This design was run with a modified .lib file in place of the original IHP SG13G2 PDK's. Gate delays, capacitances and power were changed (see the excerpt below), so these are not the results of the original IHP SG13G2. The PDK's .lef, .gds and wire RC files are unchanged.

$ cat config.mk
export PLATFORM = ihp-sg13g2
export DESIGN_NAME = settle_timer
export DESIGN_NICKNAME = d
export VERILOG_FILES = /design/src/rtl/or4_chk_pkg.sv /design/src/rtl/settle_timer.sv
export SDC_FILE = /design/constraint.sdc
export NUM_CORES = 1
export LEC_CHECK = 0
export BUFFER_PORTS_ARGS = -buffer_cell sg13g2_buf_4
export CORE_AREA = 20 20 83 86
export CTS_BUF_LIST = sg13g2_buf_8
export DETAILED_ROUTE_END_ITERATION = 8
export DIE_AREA = 0 0 103 106
export LIB_FILES = /design/modified/sg13g2_stdcell_typ_1p20V_25C.lib
export PLACE_DENSITY = 0.37
export SLEW_MARGIN = 5
export SYNTH_ARGS = -nofsm -noshare
export SYNTH_HDL_FRONTEND = slang
export SYNTH_SLANG_ARGS = --single-unit
$ cat constraint.sdc
create_clock -name clk -period 1.04 [get_ports clk]
set_clock_uncertainty 0.2 [all_clocks]
set_input_delay 0.052 -clock clk [delete_from_list [all_inputs] [get_ports clk]]
set_output_delay 0.052 -clock clk [all_outputs]
set_load 0.01 [all_outputs]
$ cat src/rtl/or4_chk_pkg.sv
// or4_chk_pkg: shared state encoding and default sizing for the OR4 response checker
package or4_chk_pkg;
  localparam int DEF_N_IN = 4;
  localparam int DEF_SETTLE_CYCLES = 4;
  localparam int CNT_W = 8;
  typedef enum logic [1:0] {IDLE, SETTLE, SAMPLE, DONE} state_t;
endpackage

$ cat src/rtl/settle_timer.sv
// settle_timer: loadable up-counter flagging the last cycle of a settle window
module settle_timer
  import or4_chk_pkg::*;
#(
  parameter int LIMIT = DEF_SETTLE_CYCLES
) (
  input  logic             clk,
  input  logic             rst,
  input  logic             clr,
  input  logic             ld,
  input  logic [CNT_W-1:0] d,
  input  logic             en,
  output logic             tc
);
  logic [CNT_W-1:0] cnt;
  always_ff @(posedge clk) begin
    if (rst || clr) cnt <= '0;
    else if (ld) cnt <= d;
    else if (en) cnt <= cnt + 1'b1;
  end
  assign tc = cnt == CNT_W'(LIMIT - 1);
endmodule

$ cat ihp-sg13g2_excerpts/config.mk
# Some lines of ihp-sg13g2/config.mk
# A value set with ?= is a default, which the design's own settings replace.
export DONT_USE_CELLS += \
sg13g2_lgcp_1 \
sg13g2_sighold \
sg13g2_slgcp_1 \
sg13g2_dfrbp_2
export IO_PLACER_V ?= Metal2
export IO_PLACER_H ?= Metal3
export CORE_MARGIN ?= 17.5
export PLACE_DENSITY ?= 0.65
export MIN_ROUTING_LAYER    ?= Metal2
export MAX_ROUTING_LAYER    ?= Metal5
$ cat ihp-sg13g2_excerpts/tech.lef
# Some lines of ihp-sg13g2/lef/sg13g2_tech.lef
LAYER Metal2
  TYPE ROUTING ;
  DIRECTION VERTICAL ;
  PITCH 0.48 ;
  WIDTH 0.20 ;
END Metal2
LAYER Metal3
  TYPE ROUTING ;
  DIRECTION HORIZONTAL ;
  PITCH 0.42 ;
  WIDTH 0.20 ;
END Metal3
LAYER Metal4
  TYPE ROUTING ;
  DIRECTION VERTICAL ;
  PITCH 0.48 ;
  WIDTH 0.20 ;
END Metal4
LAYER Metal5
  TYPE ROUTING ;
  DIRECTION HORIZONTAL ;
  PITCH 0.42 ;
  WIDTH 0.20 ;
END Metal5
# Some lines of ihp-sg13g2/lef/sg13g2_stdcell.lef
SITE CoreSite
  CLASS CORE ;
  SIZE 0.48 BY 3.78 ;
END CoreSite
$ cat ihp-sg13g2_excerpts/setRC.tcl
# Some lines of ihp-sg13g2/setRC.tcl
# kohm/um and pF/um, for estimates until the routed wires are extracted.
set_layer_rc -layer Metal2 -resistance 2.53519E-03 -capacitance 1.69121E-04
set_layer_rc -layer Metal3 -resistance 1.54329E-03 -capacitance 1.82832E-04
set_layer_rc -layer Metal4 -resistance 6.31424E-04 -capacitance 1.66454E-04
set_layer_rc -layer Metal5 -resistance 6.84051E-04 -capacitance 8.57431E-05
set_wire_rc -signal -resistance 2.07259E-03 -capacitance 1.73072E-04
set_wire_rc -clock -resistance 2.48603E-03 -capacitance 1.44812E-04
$ cat ihp-sg13g2_excerpts/modified/cells.lib
/* Modified .lib (not the original IHP SG13G2 values) */
/* An excerpt, not the whole library; the values are the modified ones that the flow read. It holds,
   for a selection of cell families, the type with the most total area after synthesis (run 1). Some
   cells of the worst setup path after layout (run 1) are included. Delay tables are given for some
   arcs of that path, cut to the rows and columns near its slews and loads. Further tables are
   examples, with their first few index points only. Everything else is left out. */
/* /design/modified/sg13g2_stdcell_typ_1p20V_25C.lib (modified) */
library (sg13g2_stdcell_typ_1p20V_25C) {
  delay_model : table_lookup;
  capacitive_load_unit (1,pf);
  leakage_power_unit : "1pW";
  time_unit : "1ns";
  voltage_unit : "1V";
  input_threshold_pct_fall : 50;
  input_threshold_pct_rise : 50;
  nom_voltage : 1.2;
  output_threshold_pct_fall : 50;
  output_threshold_pct_rise : 50;
  slew_lower_threshold_pct_fall : 20;
  slew_lower_threshold_pct_rise : 20;
  slew_upper_threshold_pct_fall : 80;
  slew_upper_threshold_pct_rise : 80;
  power_lut_template (POWER_7x7ds1) {
    variable_1 : input_transition_time;
    variable_2 : total_output_net_capacitance;
  }
  lu_table_template (TIMING_DELAY_7x7ds1) {
    variable_1 : input_net_transition;
    variable_2 : total_output_net_capacitance;
  }
  power_lut_template (passive_POWER_7x1ds1) {
    variable_1 : input_transition_time;
  }
  cell (sg13g2_a21oi_1) {
    area : 9.072;
    cell_leakage_power : 147.675;
    pin (Y) {
      direction : "output";
      function : "!((A1*A2)+B1)";
    }
    pin (A1) {
      direction : "input";
      capacitance : 0.00250155;
      rise_capacitance : 0.00247831;
      fall_capacitance : 0.00252479;
    }
    pin (A2) {
      direction : "input";
      capacitance : 0.00253108;
      rise_capacitance : 0.00256953;
      fall_capacitance : 0.00249262;
    }
    pin (B1) {
      direction : "input";
      capacitance : 0.00238898;
      rise_capacitance : 0.0024475;
      fall_capacitance : 0.00233047;
    }
  }
  cell (sg13g2_a21oi_2) {
    area : 14.5152;
    pin (Y) {
      direction : "output";
      function : "!((A1*A2)+B1)";
      timing () {
        related_pin : "A1";
        timing_sense : negative_unate;
        timing_type : combinational;
        cell_rise (TIMING_DELAY_7x7ds1) {
          index_1 ("0.0186, 0.0966");
          index_2 ("0.001, 0.0468, 0.078");
          values ( \
            "0.0529346, 0.221365, 0.333562", \
            "0.0834494, 0.261507, 0.374275" \
          );
        }
      }
    }
    pin (A1) {
      direction : "input";
      capacitance : 0.00482482;
      rise_capacitance : 0.00477923;
      fall_capacitance : 0.00487041;
    }
    pin (A2) {
      direction : "input";
      capacitance : 0.00504663;
      rise_capacitance : 0.00512223;
      fall_capacitance : 0.00497104;
    }
    pin (B1) {
      direction : "input";
      capacitance : 0.00468129;
      rise_capacitance : 0.00479877;
      fall_capacitance : 0.0045638;
    }
  }
  cell (sg13g2_and4_2) {
    area : 16.3296;
    cell_leakage_power : 273.629;
    pin (X) {
      direction : "output";
      function : "(A*B*C*D)";
      timing () {
        related_pin : "A";
        timing_sense : positive_unate;
        timing_type : combinational;
        cell_rise (TIMING_DELAY_7x7ds1) {
          index_1 ("0.0186, 0.0966");
          index_2 ("0.001, 0.0468");
          values ( \
            "0.116661, 0.198257", \
            "0.142865, 0.22464" \
          );
        }
      }
    }
    pin (A) {
      direction : "input";
      capacitance : 0.00201762;
      rise_capacitance : 0.00201021;
      fall_capacitance : 0.00202504;
    }
    pin (B) {
      direction : "input";
      capacitance : 0.00211869;
      rise_capacitance : 0.00215196;
      fall_capacitance : 0.00208543;
    }
    pin (C) {
      direction : "input";
      capacitance : 0.00211683;
      rise_capacitance : 0.00215797;
      fall_capacitance : 0.00207569;
    }
    pin (D) {
      direction : "input";
      capacitance : 0.00212254;
      rise_capacitance : 0.00217167;
      fall_capacitance : 0.0020734;
    }
  }
  cell (sg13g2_buf_1) {
    area : 7.2576;
    cell_leakage_power : 259.245;
    pin (X) {
      direction : "output";
      function : "A";
    }
    pin (A) {
      direction : "input";
      capacitance : 0.00235393;
      rise_capacitance : 0.00238444;
      fall_capacitance : 0.00232341;
    }
  }
  cell (sg13g2_buf_4) {
    area : 14.5152;
    pin (X) {
      direction : "output";
      function : "A";
      timing () {
        related_pin : "A";
        timing_sense : positive_unate;
        timing_type : combinational;
        cell_rise (TIMING_DELAY_7x7ds1) {
          index_1 ("0.0186, 0.0966");
          index_2 ("0.001, 0.0936, 0.156");
          values ( \
            "0.0609419, 0.125966, 0.163825", \
            "0.0968033, 0.162844, 0.200506" \
          );
        }
      }
    }
    pin (A) {
      direction : "input";
      capacitance : 0.00385024;
      rise_capacitance : 0.00401357;
      fall_capacitance : 0.00368691;
    }
  }
  cell (sg13g2_dfrbpq_1) {
    area : 48.9888;
    cell_leakage_power : 1118.03;
    pin (Q) {
      direction : "output";
      function : "IQ";
      timing () {
        related_pin : "CLK";
        timing_sense : non_unate;
        timing_type : rising_edge;
        cell_rise (TIMING_DELAY_7x7ds1) {
          index_1 ("0.0186, 0.0966, 0.174");
          index_2 ("0.001, 0.0234");
          values ( \
            "0.114108, 0.161736", \
            "0.141535, 0.189582", \
            "0.160273, 0.208232" \
          );
        }
      }
    }
    pin (CLK) {
      direction : "input";
      capacitance : 0.00265889;
      rise_capacitance : 0.00285058;
      fall_capacitance : 0.00243526;
      internal_power () {
        rise_power (passive_POWER_7x1ds1) {
          index_1 ("0.0186, 0.0966, 0.174");
          values ( \
            "0.0104945, 0.0101275, 0.0101526" \
          );
        }
      }
    }
    pin (D) {
      direction : "input";
      capacitance : 0.00136284;
      rise_capacitance : 0.00135315;
      fall_capacitance : 0.00137253;
    }
    pin (RESET_B) {
      direction : "input";
      capacitance : 0.00488319;
      rise_capacitance : 0.00489273;
      fall_capacitance : 0.00487524;
    }
    ff (IQ,IQN) {
      clear : "RESET_B'";
      clocked_on : "CLK";
      next_state : "D";
    }
  }
  cell (sg13g2_dlygate4sd3_1) {
    area : 16.3296;
    pin (X) {
      direction : "output";
      function : "A";
      timing () {
        related_pin : "A";
        timing_sense : positive_unate;
        timing_type : combinational;
        cell_rise (TIMING_DELAY_7x7ds1) {
          index_1 ("0.0186, 0.0966");
          index_2 ("0.001, 0.0234");
          values ( \
            "0.296744, 0.363741", \
            "0.331675, 0.398705" \
          );
        }
      }
    }
    pin (A) {
      direction : "input";
      capacitance : 0.00156182;
      rise_capacitance : 0.00154249;
      fall_capacitance : 0.00158116;
    }
  }
  cell (sg13g2_inv_1) {
    area : 5.4432;
    cell_leakage_power : 75.6038;
    pin (Y) {
      direction : "output";
      function : "!(A)";
      timing () {
        related_pin : "A";
        timing_sense : negative_unate;
        timing_type : combinational;
        cell_rise (TIMING_DELAY_7x7ds1) {
          index_1 ("0.0186, 0.0966, 0.174");
          index_2 ("0.001, 0.0234");
          values ( \
            "0.01748, 0.0721624", \
            "0.0338584, 0.108272", \
            "0.0420404, 0.136876" \
          );
        }
      }
    }
    pin (A) {
      direction : "input";
      capacitance : 0.00286745;
      rise_capacitance : 0.0029192;
      fall_capacitance : 0.00281571;
    }
  }
  cell (sg13g2_mux2_1) {
    area : 18.144;
    cell_leakage_power : 581.36;
    pin (X) {
      direction : "output";
      function : "(!S*A0)+(S*A1)";
      timing () {
        related_pin : "A0";
        timing_sense : positive_unate;
        timing_type : combinational;
        cell_rise (TIMING_DELAY_7x7ds1) {
          index_1 ("0.0186, 0.0966");
          index_2 ("0.001, 0.0234");
          values ( \
            "0.0793178, 0.150218", \
            "0.114972, 0.186207" \
          );
        }
      }
    }
    pin (A0) {
      direction : "input";
      capacitance : 0.00228005;
      rise_capacitance : 0.00231487;
      fall_capacitance : 0.00224523;
    }
    pin (A1) {
      direction : "input";
      capacitance : 0.00236538;
      rise_capacitance : 0.00240006;
      fall_capacitance : 0.0023307;
    }
    pin (S) {
      direction : "input";
      capacitance : 0.00414125;
      rise_capacitance : 0.0041792;
      fall_capacitance : 0.0041033;
    }
  }
  cell (sg13g2_nand2_1) {
    area : 7.2576;
    cell_leakage_power : 95.0574;
    pin (Y) {
      direction : "output";
      function : "!(A*B)";
    }
    pin (A) {
      direction : "input";
      capacitance : 0.00242418;
      rise_capacitance : 0.00245922;
      fall_capacitance : 0.00238914;
    }
    pin (B) {
      direction : "input";
      capacitance : 0.00250162;
      rise_capacitance : 0.00260067;
      fall_capacitance : 0.00240257;
    }
  }
  cell (sg13g2_nand2_2) {
    area : 10.8864;
    pin (Y) {
      direction : "output";
      function : "!(A*B)";
      timing () {
        related_pin : "B";
        timing_sense : negative_unate;
        timing_type : combinational;
        cell_fall (TIMING_DELAY_7x7ds1) {
          index_1 ("0.0186, 0.0966, 0.174");
          index_2 ("0.001, 0.0468");
          values ( \
            "0.0275026, 0.109212", \
            "0.0470315, 0.139525", \
            "0.0579956, 0.165396" \
          );
        }
      }
    }
    pin (A) {
      direction : "input";
      capacitance : 0.00469696;
      rise_capacitance : 0.00477474;
      fall_capacitance : 0.00461919;
    }
    pin (B) {
      direction : "input";
      capacitance : 0.00479903;
      rise_capacitance : 0.00499994;
      fall_capacitance : 0.00459812;
    }
  }
  cell (sg13g2_nor2_2) {
    area : 10.8864;
    cell_leakage_power : 406.359;
    pin (Y) {
      direction : "output";
      function : "!(A+B)";
      timing () {
        related_pin : "A";
        timing_sense : negative_unate;
        timing_type : combinational;
        cell_rise (TIMING_DELAY_7x7ds1) {
          index_1 ("0.0186, 0.0966, 0.174");
          index_2 ("0.001, 0.0234");
          values ( \
            "0.0453038, 0.122133", \
            "0.0721373, 0.157433", \
            "0.085779, 0.184839" \
          );
        }
      }
    }
    pin (A) {
      direction : "input";
      capacitance : 0.00493282;
      rise_capacitance : 0.00489396;
      fall_capacitance : 0.00497168;
    }
    pin (B) {
      direction : "input";
      capacitance : 0.00476367;
      rise_capacitance : 0.00488845;
      fall_capacitance : 0.00463888;
    }
  }
  cell (sg13g2_o21ai_1) {
    area : 9.072;
    cell_leakage_power : 179.829;
    pin (Y) {
      direction : "output";
      function : "!((A1+A2)*B1)";
      timing () {
        related_pin : "A1";
        timing_sense : negative_unate;
        timing_type : combinational;
        cell_rise (TIMING_DELAY_7x7ds1) {
          index_1 ("0.0186, 0.0966, 0.174");
          index_2 ("0.001, 0.0234");
          values ( \
            "0.0601573, 0.201264", \
            "0.0858135, 0.230429", \
            "0.102496, 0.255389" \
          );
        }
      }
      internal_power () {
        related_pin : "B1";
        rise_power (POWER_7x7ds1) {
          index_1 ("0.0186, 0.0966");
          index_2 ("0.001, 0.0234");
          values ( \
            "0.00253743, 0.0033069", \
            "0.00230764, 0.00295326" \
          );
        }
      }
    }
    pin (A1) {
      direction : "input";
      capacitance : 0.003911;
      rise_capacitance : 0.00401845;
      fall_capacitance : 0.00380355;
    }
    pin (A2) {
      direction : "input";
      capacitance : 0.0038751;
      rise_capacitance : 0.00409195;
      fall_capacitance : 0.00365825;
    }
    pin (B1) {
      direction : "input";
      capacitance : 0.00372317;
      rise_capacitance : 0.00382756;
      fall_capacitance : 0.00361878;
    }
  }
  cell (sg13g2_or4_1) {
    area : 14.5152;
    cell_leakage_power : 152.654;
    pin (X) {
      direction : "output";
      function : "(A+B+C+D)";
      timing () {
        related_pin : "A";
        timing_sense : positive_unate;
        timing_type : combinational;
        cell_rise (TIMING_DELAY_7x7ds1) {
          index_1 ("0.0186, 0.0966");
          index_2 ("0.001, 0.0234");
          values ( \
            "0.0574175, 0.116612", \
            "0.0940355, 0.1531" \
          );
        }
      }
    }
    pin (A) {
      direction : "input";
      capacitance : 0.00300191;
      rise_capacitance : 0.00301718;
      fall_capacitance : 0.00298663;
    }
    pin (B) {
      direction : "input";
      capacitance : 0.00289669;
      rise_capacitance : 0.00293741;
      fall_capacitance : 0.00285599;
    }
    pin (C) {
      direction : "input";
      capacitance : 0.00285869;
      rise_capacitance : 0.00291783;
      fall_capacitance : 0.00279957;
    }
    pin (D) {
      direction : "input";
      capacitance : 0.00276346;
      rise_capacitance : 0.00288442;
      fall_capacitance : 0.00264249;
    }
  }
  cell (sg13g2_tiehi) {
    area : 7.2576;
    cell_leakage_power : 74.3246;
    pin (L_HI) {
      direction : "output";
      function : "1";
    }
  }
  cell (sg13g2_xor2_1) {
    area : 14.5152;
    cell_leakage_power : 310.493;
    pin (X) {
      direction : "output";
      function : "(A^B)";
      timing () {
        related_pin : "A";
        timing_sense : non_unate;
        timing_type : combinational;
        cell_rise (TIMING_DELAY_7x7ds1) {
          index_1 ("0.0186, 0.0966, 0.174");
          index_2 ("0.001, 0.0234, 0.039");
          values ( \
            "0.0458064, 0.14872, 0.219206", \
            "0.0681249, 0.174538, 0.245253", \
            "0.081783, 0.196271, 0.267578" \
          );
        }
      }
      internal_power () {
        related_pin : "B";
        rise_power (POWER_7x7ds1) {
          index_1 ("0.0186, 0.0966");
          index_2 ("0.001, 0.0234");
          values ( \
            "0.00838635, 0.0078922", \
            "0.00756391, 0.0074984" \
          );
        }
      }
    }
    pin (A) {
      direction : "input";
      capacitance : 0.00459622;
      rise_capacitance : 0.00465092;
      fall_capacitance : 0.0045415;
    }
    pin (B) {
      direction : "input";
      capacitance : 0.00410849;
      rise_capacitance : 0.00417342;
      fall_capacitance : 0.00404356;
    }
  }
}
(results with the modified .lib)
-- Use of the excerpt's cells after synthesis (run 1)
- instances and area (cell ; count ; area (um^2)):
    dfrbpq_1 ; 8 ; 391.9
    xor2_1 ; 4 ; 58.1
    o21ai_1 ; 6 ; 54.4
    nand2_1 ; 7 ; 50.8
    a21oi_1 ; 5 ; 45.4
    a21oi_2 ; 3 ; 43.5
    nor2_2 ; 2 ; 21.8
    mux2_1 ; 1 ; 18.1
    and4_2 ; 1 ; 16.3
    or4_1 ; 1 ; 14.5
    inv_1 ; 2 ; 10.9
    buf_1 ; 1 ; 7.3
    tiehi ; 1 ; 7.3
    other types (8) ; 14 ; 145.2
    all cells ; 56 ; 885.4

-- Cell delays on the worst setup path of the routed design (run 1)
Extracted parasitics: loads include the wires, and delays are computed at the effective capacitance, not at the whole load.
- path type: input to register
- input arrival: 0.0520 ns
- arcs (cell ; timing arc ; edges ; wire delay to the input (ns) ; input slew (ns) ; load (pF) ; cell delay (ns)):
    dlygate4sd3_1 ; A to X ; rise to rise ; 0.0000 ; 0.0001 ; 0.0064 ; 0.3045
    buf_4 ; A to X ; rise to rise ; 0.0001 ; 0.0398 ; 0.0055 ; 0.0738
    nand2_2 ; B to Y ; rise to fall ; 0.0000 ; 0.0208 ; 0.0056 ; 0.0362
    a21oi_2 ; A1 to Y ; fall to rise ; 0.0000 ; 0.0258 ; 0.0025 ; 0.0612
    dlygate4sd3_1 ; A to X ; rise to rise ; 0.0000 ; 0.0505 ; 0.0018 ; 0.3136
- arrival: 0.8415 ns
- data required time: 0.8608 ns
- path slack: 0.0193 ns

(results with the modified .lib)
==> flow_summary.json, run 1 <==
{
  "grt_first_pass_wirelength_um": 3362,
  "via_count_of_the_first_global_routing_pass": 544,
  "power_density_mw_per_mm2": 592.9,
  "synth-xor-area-share": 0.09836,
  "cts-buffers-inserted": 3,
  "flip_flop_count_of_the_largest_register_after_layout": 8,
  "overflow": 0,
  "whs_endpoint": "cnt[2]$_SDFFE_PP0P_",
  "worst-slew-pin-transition_ns": 0.1525,
  "cp-start-kind": "input pin",
  "grt.metal2_usage": 0.06897,
  "start_util": 0.2346,
  "layout-area-overhead-vs-synth_pct": 73.16,
  "p_sw_frac": 0.1435,
  "synth_compound_area_frac": 0.1762,
  "post-route-min-period_ns": 1.021,
  "timing.hold.worst.class": "input pin to register",
  "p_seq_frac": 0.460,
  "use_metal4": 0,
  "dpl.hpwl_um": 1555,
  "yosysSeqAreaShare": 0.4426,
  "reg2reg_setup_slack_ns": 0.05,
  "grt_start_max_net_pins": 8,
  "synth_comb_area_leader": "simple AND/OR/NAND/NOR gates",
  "synth_warnings": 1,
  "drt-wirelength-per-cell_um": 21.02,
  "clockRootBuffer": "sg13g2_buf_8",
  "synth_top_cell_area_share": 0.4426,
  "remaining_drc_errors": 0,
  "yosys_register_bits": 8,
  "portBuffers": 13,
  "slew_headroom": 0.9392,
  "critPathRequiredTime_ns": 0.86,
  "depth_of_the_worst_register_to_register_path": 5,
  "min_period_over_period": 0.9815,
  "iter_0_drt_violations": 11,
  "post_synth_inst_count": 56,
  "antenna_found_initial": 0,
  "r2r-start": "cnt[0]$_SDFFE_PP0P_",
  "nNetsFinal": 115,
  "n_tap_cell": 0,
  "cts-root-to-sink-buffers": 2,
  "setup.worst_path.class": "input pin to register",
  "drt_pass1_iterations": 2,
  "metal4_wirelength_um": 15,
  "routed_via_density": 5.040,
  "num_rows": 16,
  "most_flop_heavy_register": "cnt",
  "setup_viol_count_final": 0,
  "netlist_area_pre_place_um2": 885.4,
  "count_of_different_cell_masters_after_synthesis": 21,
  "max_freq_mhz": 979.7,
  "switchingPower_w": 0.0001305,
  "max_slew_violation_count": 0,
  "vias": 504,
  "drive_gt1_frac": 0.2600,
  "hold_viol_final": 0,
  "final_design_area_no_fill_mm2": 0.001533,
  "detailroute.wirelength.metal3_um": 1035,
  "path_max_fanout": 1,
  "min-delay-start": "en",
  "synth_mux_area_frac": 0.02049,
  "crit_path_end_kind": "register",
  "cts_tree": "built",
  "clkSlewWorstSetupHoldPaths_ns": 0.02,
  "io_pins": 14,
  "critPathArrivalTime_ns": 0.84,
  "run_status": "finished, final reports clean",
  "post_synth_main_area_contributors": "sg13g2_dfrbpq_1 44%, sg13g2_xor2_1 6.6%, sg13g2_o21ai_1 6.1%, sg13g2_nand2_1 5.7%, sg13g2_a21oi_1 5.1%",
  "timing.hold.worst_path_depth": 4,
  "share_clk_of_total_power": 0.396,
  "irDropWorstVdd_mv": 2.893,
  "chipWidth_um": 103,
  "diodes": 0,
  "track_usage": 0.02967,
  "metal3_track_demand_over_resource_in_global_routing": 0.05201,
  "gpl.final_weighted_congestion": 0.5018,
  "wl_metal2_um": 1051,
  "comb_power_share": 0.144,
  "clk-insertion-delay-late_ns": 0.10,
  "top_usage_layer": "Metal2",
  "chipHeight_um": 106,
  "p_int_w": 0.0007783,
  "cts_sinks": 8,
  "ant_nets": 0,
  "syn-mean-instance-area_um2": 15.81,
  "core_area_mm2": 0.003774,
  "routed_wl_um": 2102,
  "whs_ns": 0.004533,
  "largest_registers": "cnt: 8 flops",
  "drv_fanout": 0,
  "design.die.area_mm2": 0.01092,
  "timing.max_cap.violations": 0,
  "total_placed_instance_area_mm2": 0.001139,
  "htreeDepth": 1,
  "yosys.area.top_type": "sg13g2_dfrbpq_1",
  "power.leakage_nw": 213.8,
  "r2r_end": "cnt[1]$_SDFFE_PP0P_",
  "post_synth_and_or_nand_nor_area_fraction": 0.2336
}
[layer usage]
metal   part of all wire  vias up
Metal1                 -      285
Metal2              0.50      215
Metal5                 0        -
Metal3              0.49        4
Metal4            0.0071        0
[cells in the mapped netlist, drive strengths merged]
master,instances
nor2,2
nor2b,1
a21o,1
nand3,5
or4,1
tiehi,1
xor2,4
inv,2
buf,1
or2,1
a21oi,8
nor3,2
nand4,1
nor4,1
nand2,7
and4,1
mux2,1
xnor2,2
o21ai,6
dfrbpq,8
[cell usage in the layout (no fill, tap or decap), types with 5 or more instances in the layout]
cell	Yosys	final
sg13g2_tiehi	1	8
sg13g2_nand3_1	5	5
sg13g2_dlygate4sd3_1	0	18
sg13g2_buf_4	0	13
sg13g2_o21ai_1	6	6
sg13g2_nand2_1	7	6
sg13g2_dfrbpq_1	8	7
[per-stage QoR]
stage	utilization	setup TNS (ns)	std cells	power [W]	worst slack (ns)
finish	0.4063	0	100	0.0009090	0.01926
global route	0.4063	-0.005211	100	0.0009441	-0.005211
CTS	0.3899	0	97	0.0009058	0.006988
detailed placement	0.3019	0	78	0.0004974	0.1078
global placement	0.3019	0	78	0.0004975	0.1179
floorplan	-	0	63	0.0004513	0.1926
[what timing repair did]
action | 4_1_cts | 5_1_grt
endpoints found under the setup margin | 0 | 7
setup buffers | 0 | 1
gates resized for setup | 0 | 4
hold buffers | 16 | 3
hold endpoints to repair | 8 | 1
[worst max-delay path by stage]
stage / depth (start not counted) / slack, ns / endpoint / start
CTS: 5 / 0.007 / cnt[0]$_SDFFE_PP0P_ / d[0]
detailed placement: 4 / 0.11 / cnt[7]$_SDFFE_PP0P_ / cnt[5]$_SDFFE_PP0P_
floorplan: 4 / 0.19 / cnt[4]$_SDFFE_PP0P_ / cnt[2]$_SDFFE_PP0P_
finish: 5 / 0.02 / cnt[1]$_SDFFE_PP0P_ / d[1]
global placement: 4 / 0.12 / cnt[7]$_SDFFE_PP0P_ / cnt[5]$_SDFFE_PP0P_
global route: 5 / -0.005 / cnt[1]$_SDFFE_PP0P_ / cnt[0]$_SDFFE_PP0P_
[critical path: stages]
cell and delay [ns]:
sg13g2_dlygate4sd3_1 0.30, sg13g2_buf_4 0.07, sg13g2_nand2_2 0.04, sg13g2_a21oi_2 0.06
sg13g2_dlygate4sd3_1 0.31
[final cells by class]
| type | instances | area (um^2) |
|---|---|---|
| Clock buffer | 3 | 70.76 |
| Fill cell | 235 | 2241 |
| Inverter | 2 | 10.89 |
| Multi-Input combinational cell | 44 | 488.1 |
| Sequential cell | 8 | 393.7 |
| Tie cell | 8 | 58.06 |
| Timing Repair Buffer | 35 | 511.7 |
[power groups by stage]
stage	Clock [W]	Combinational, W	Sequential (W)
6_report	0.000360	0.000131	0.000419
5_1_grt	0.000384	0.000141	0.000420
4_1_cts	0.000366	0.000122	0.000418
3_5_place_dp	0	0.0000773	0.000420
3_3_place_gp	0	0.0000773	0.000420
2_1_floorplan	0	0.0000330	0.000418
[cells by family (layout without fill, tap and decap cells)]
logic type,after synthesis,in the layout
flip-flops,8,8
AO/OA/AOI/OAI,15,15
XOR/XNOR,6,6
buffers and inverters,3,40
other,1,8
multiplexers,1,1
AND/OR/NAND/NOR,22,22
(Power assumes the default switching activity.)
==> run 2: changes to the inputs <==
Settings changed: ABC_AREA from default to 1, PLACE_DENSITY 0.37 to 0.4, SLEW_MARGIN 5 to 20.
(results with the modified .lib)
==> run 2 against run 1 <==
Effect of this change: global-route usage up 0.25 points; the run now ends with negative hold slack unresolved; largest cell class is now multi-input gates; critical path type unchanged; count of clock-buffer cells in the layout unchanged; utilization up 0.096 points.
==> flow_summary.json, run 2 <==
{
  "run_status": "complete, but fails checks",
  "failed_checks": "negative hold slack",
  "setup_viol_count_final": 0,
  "timing.hold.worst.class": "input pin to register",
  "yosys.area.top_type": "sg13g2_dfrbpq_1",
  "remaining_drc_errors": 0,
  "final_design_area_no_fill_mm2": 0.001537,
  "setup.worst_path.class": "input pin to register",
  "path_max_fanout": 7,
  "overflow": 0,
  "vias": 583,
  "yosysSeqAreaShare": 0.3927,
  "synth_common_cells": "18 x sg13g2_inv_1, 17 x sg13g2_nand2_1, 9 x sg13g2_o21ai_1",
  "flip_flop_count_of_the_largest_register_after_layout": 8,
  "ant_nets": 0,
  "nNetsFinal": 132,
  "cp-start-kind": "input pin",
  "clk-insertion-delay-late_ns": 0.11,
  "mostFrequentLayoutCells": "17 x sg13g2_inv_1, 17 x sg13g2_nand2_1, 13 x sg13g2_buf_4, 12 x sg13g2_dlygate4sd3_1, 9 x sg13g2_o21ai_1",
  "hold_viol_final": 1,
  "whs_ns": -0.001846,
  "total_placed_instance_area_mm2": 0.001245,
  "wl_metal2_um": 1126,
  "routed_wl_um": 2165,
  "buffers_inverters_on_critical_path": 5,
  "grt_first_pass_wirelength_um": 3679,
  "design.die.area_mm2": 0.01092,
  "dpl.hpwl_um": 1604,
  "io_pins": 14,
  "max_slew_violation_count": 0,
  "iter_0_drt_violations": 34,
  "power_density_mw_per_mm2": 585.2,
  "clockRootBuffer": "sg13g2_buf_8",
  "drt-wirelength-per-cell_um": 18.50,
  "yosys_register_bits": 8,
  "post-route-min-period_ns": 0.9846,
  "gpl.final_weighted_congestion": 0.5044,
  "metal4_wirelength_um": 38,
  "critical_path.cell_chain": "dlygate4sd3_1 -> buf_4 -> inv_4 -> buf_1 -> o21ai_1 -> a21o_1 -> inv_1",
  "irDropWorstVdd_mv": 3.930,
  "cts_tree": "built",
  "netlist_area_pre_place_um2": 997.9,
  "start_util": 0.2644,
  "critPathRequiredTime_ns": 0.86,
  "layout-area-overhead-vs-synth_pct": 54.00,
  "diodes": 0,
  "grt_start_max_net_pins": 8,
  "power.leakage_nw": 205.3,
  "drv_fanout": 0,
  "cts_sinks": 8,
  "num_rows": 16,
  "htreeDepth": 1,
  "track_usage": 0.03217,
  "detailroute.wirelength.metal3_um": 1000,
  "via_count_of_the_first_global_routing_pass": 622,
  "largest_registers": "cnt: 8 flops",
  "portBuffers": 13,
  "synth_warnings": 1,
  "max_freq_mhz": 1016,
  "slew_headroom": 0.9452,
  "synth_top_cell_area_share": 0.3927,
  "worst-slew-pin-transition_ns": 0.1374,
  "critPathArrivalTime_ns": 0.81,
  "drt_pass1_iterations": 2,
  "chipWidth_um": 103,
  "slowest_delay_ns": 0.31,
  "clkSlewWorstSetupHoldPaths_ns": 0.02,
  "min_period_over_period": 0.9468,
  "yosysMostFrequentCell": "sg13g2_inv_1",
  "n_tap_cell": 0,
  "timing.max_cap.violations": 0,
  "cts-buffers-inserted": 3,
  "routed_via_density": 4.983,
  "core_area_mm2": 0.003774,
  "most_flop_heavy_register": "cnt",
  "chipHeight_um": 106,
  "critical_path_s_top_delay_family": "buffers and inverters",
  "yosys_most_used_dff": "sg13g2_dfrbpq_1",
  "post_synth_main_area_contributors": "sg13g2_dfrbpq_1 39%, sg13g2_nand2_1 12%, sg13g2_inv_1 9.8%, sg13g2_o21ai_1 8.2%, sg13g2_nand3_1 6.4%",
  "crit_path_end_kind": "register",
  "post_synth_inst_count": 80,
  "syn-mean-instance-area_um2": 12.47,
  "cpMaxStageDelayCell": "sg13g2_dlygate4sd3_1",
  "cts-root-to-sink-buffers": 2,
  "count_of_different_cell_masters_after_synthesis": 21,
  "antenna_found_initial": 0,
  "drive_gt1_frac": 0.2308
}
## run 2: what timing repair did
action,in CTS,in global routing
endpoints found under the setup margin,0,4
setup buffers,0,1
hold buffers,12,0
endpoints found under the hold margin,8,0
gates resized for setup,0,4
## run 2: layer usage
metal   share of wire  track usage
Metal5              0            0
Metal4          0.018            0
Metal3           0.46      0.04872
Metal2           0.52      0.08552
## run 2: kinds of logic after synthesis
family                 after synthesis  synth area share
AO/OA/AOI/OAI                       13            0.1309
XOR/XNOR                             3           0.04364
buffers and inverters               21            0.1236
flip-flops                           8            0.3927
other                                1          0.007273
AND/OR/NAND/NOR                     34            0.3018
## run 2: metrics by stage
step	total power (W)	std cells	util	TNS [ns]	setup WS, ns
2_1_floorplan	0.0004563	87	-	0	0.1811
3_3_place_gp	0.0005021	101	0.3298	0	0.1180
3_5_place_dp	0.0005018	101	0.3298	0	0.1015
4_1_cts	0.0009080	116	0.4005	0	0.02982
5_1_grt	0.0009353	117	0.4072	-0.003199	-0.003199
6_report	0.0008993	117	0.4072	0	0.05538
## run 2: layout make-up
cell class	count	area (um^2)
fill	254	2237
sequential	8	393.7
multi-input combinational	50	489.9
inverter	21	125.2
clock buffer	3	70.76
timing repair buffer	27	399.2
tie	8	58.06
## run 2: worst paths after layout
check	slack, ns	startpoint	cells past startpoint	end
max	0.06	ld	7	cnt[4]$_SDFFE_PP0P_
min	-0.002	d[7]	7	cnt[7]$_SDFFE_PP0P_
max reg2reg	0.09	cnt[0]$_SDFFE_PP0P_	9	cnt[6]$_SDFFE_PP0P_
min reg2reg	0.05	cnt[1]$_SDFFE_PP0P_	2	cnt[1]$_SDFFE_PP0P_
## run 2: power by group
| group | switching, W | internal, W |
|---|---|---|
| Combinational | 0.0000381 | 0.0000812 |
| Clock | 0.0000897 | 0.000273 |
| Sequential | 0.00000608 | 0.000411 |
## run 2: tightest hold or removal path, delay by kind of cell
kind,cells,cell delay [ns]
buf+inv,3,0.10
simple gates,3,0.10
compound gates,1,0.04
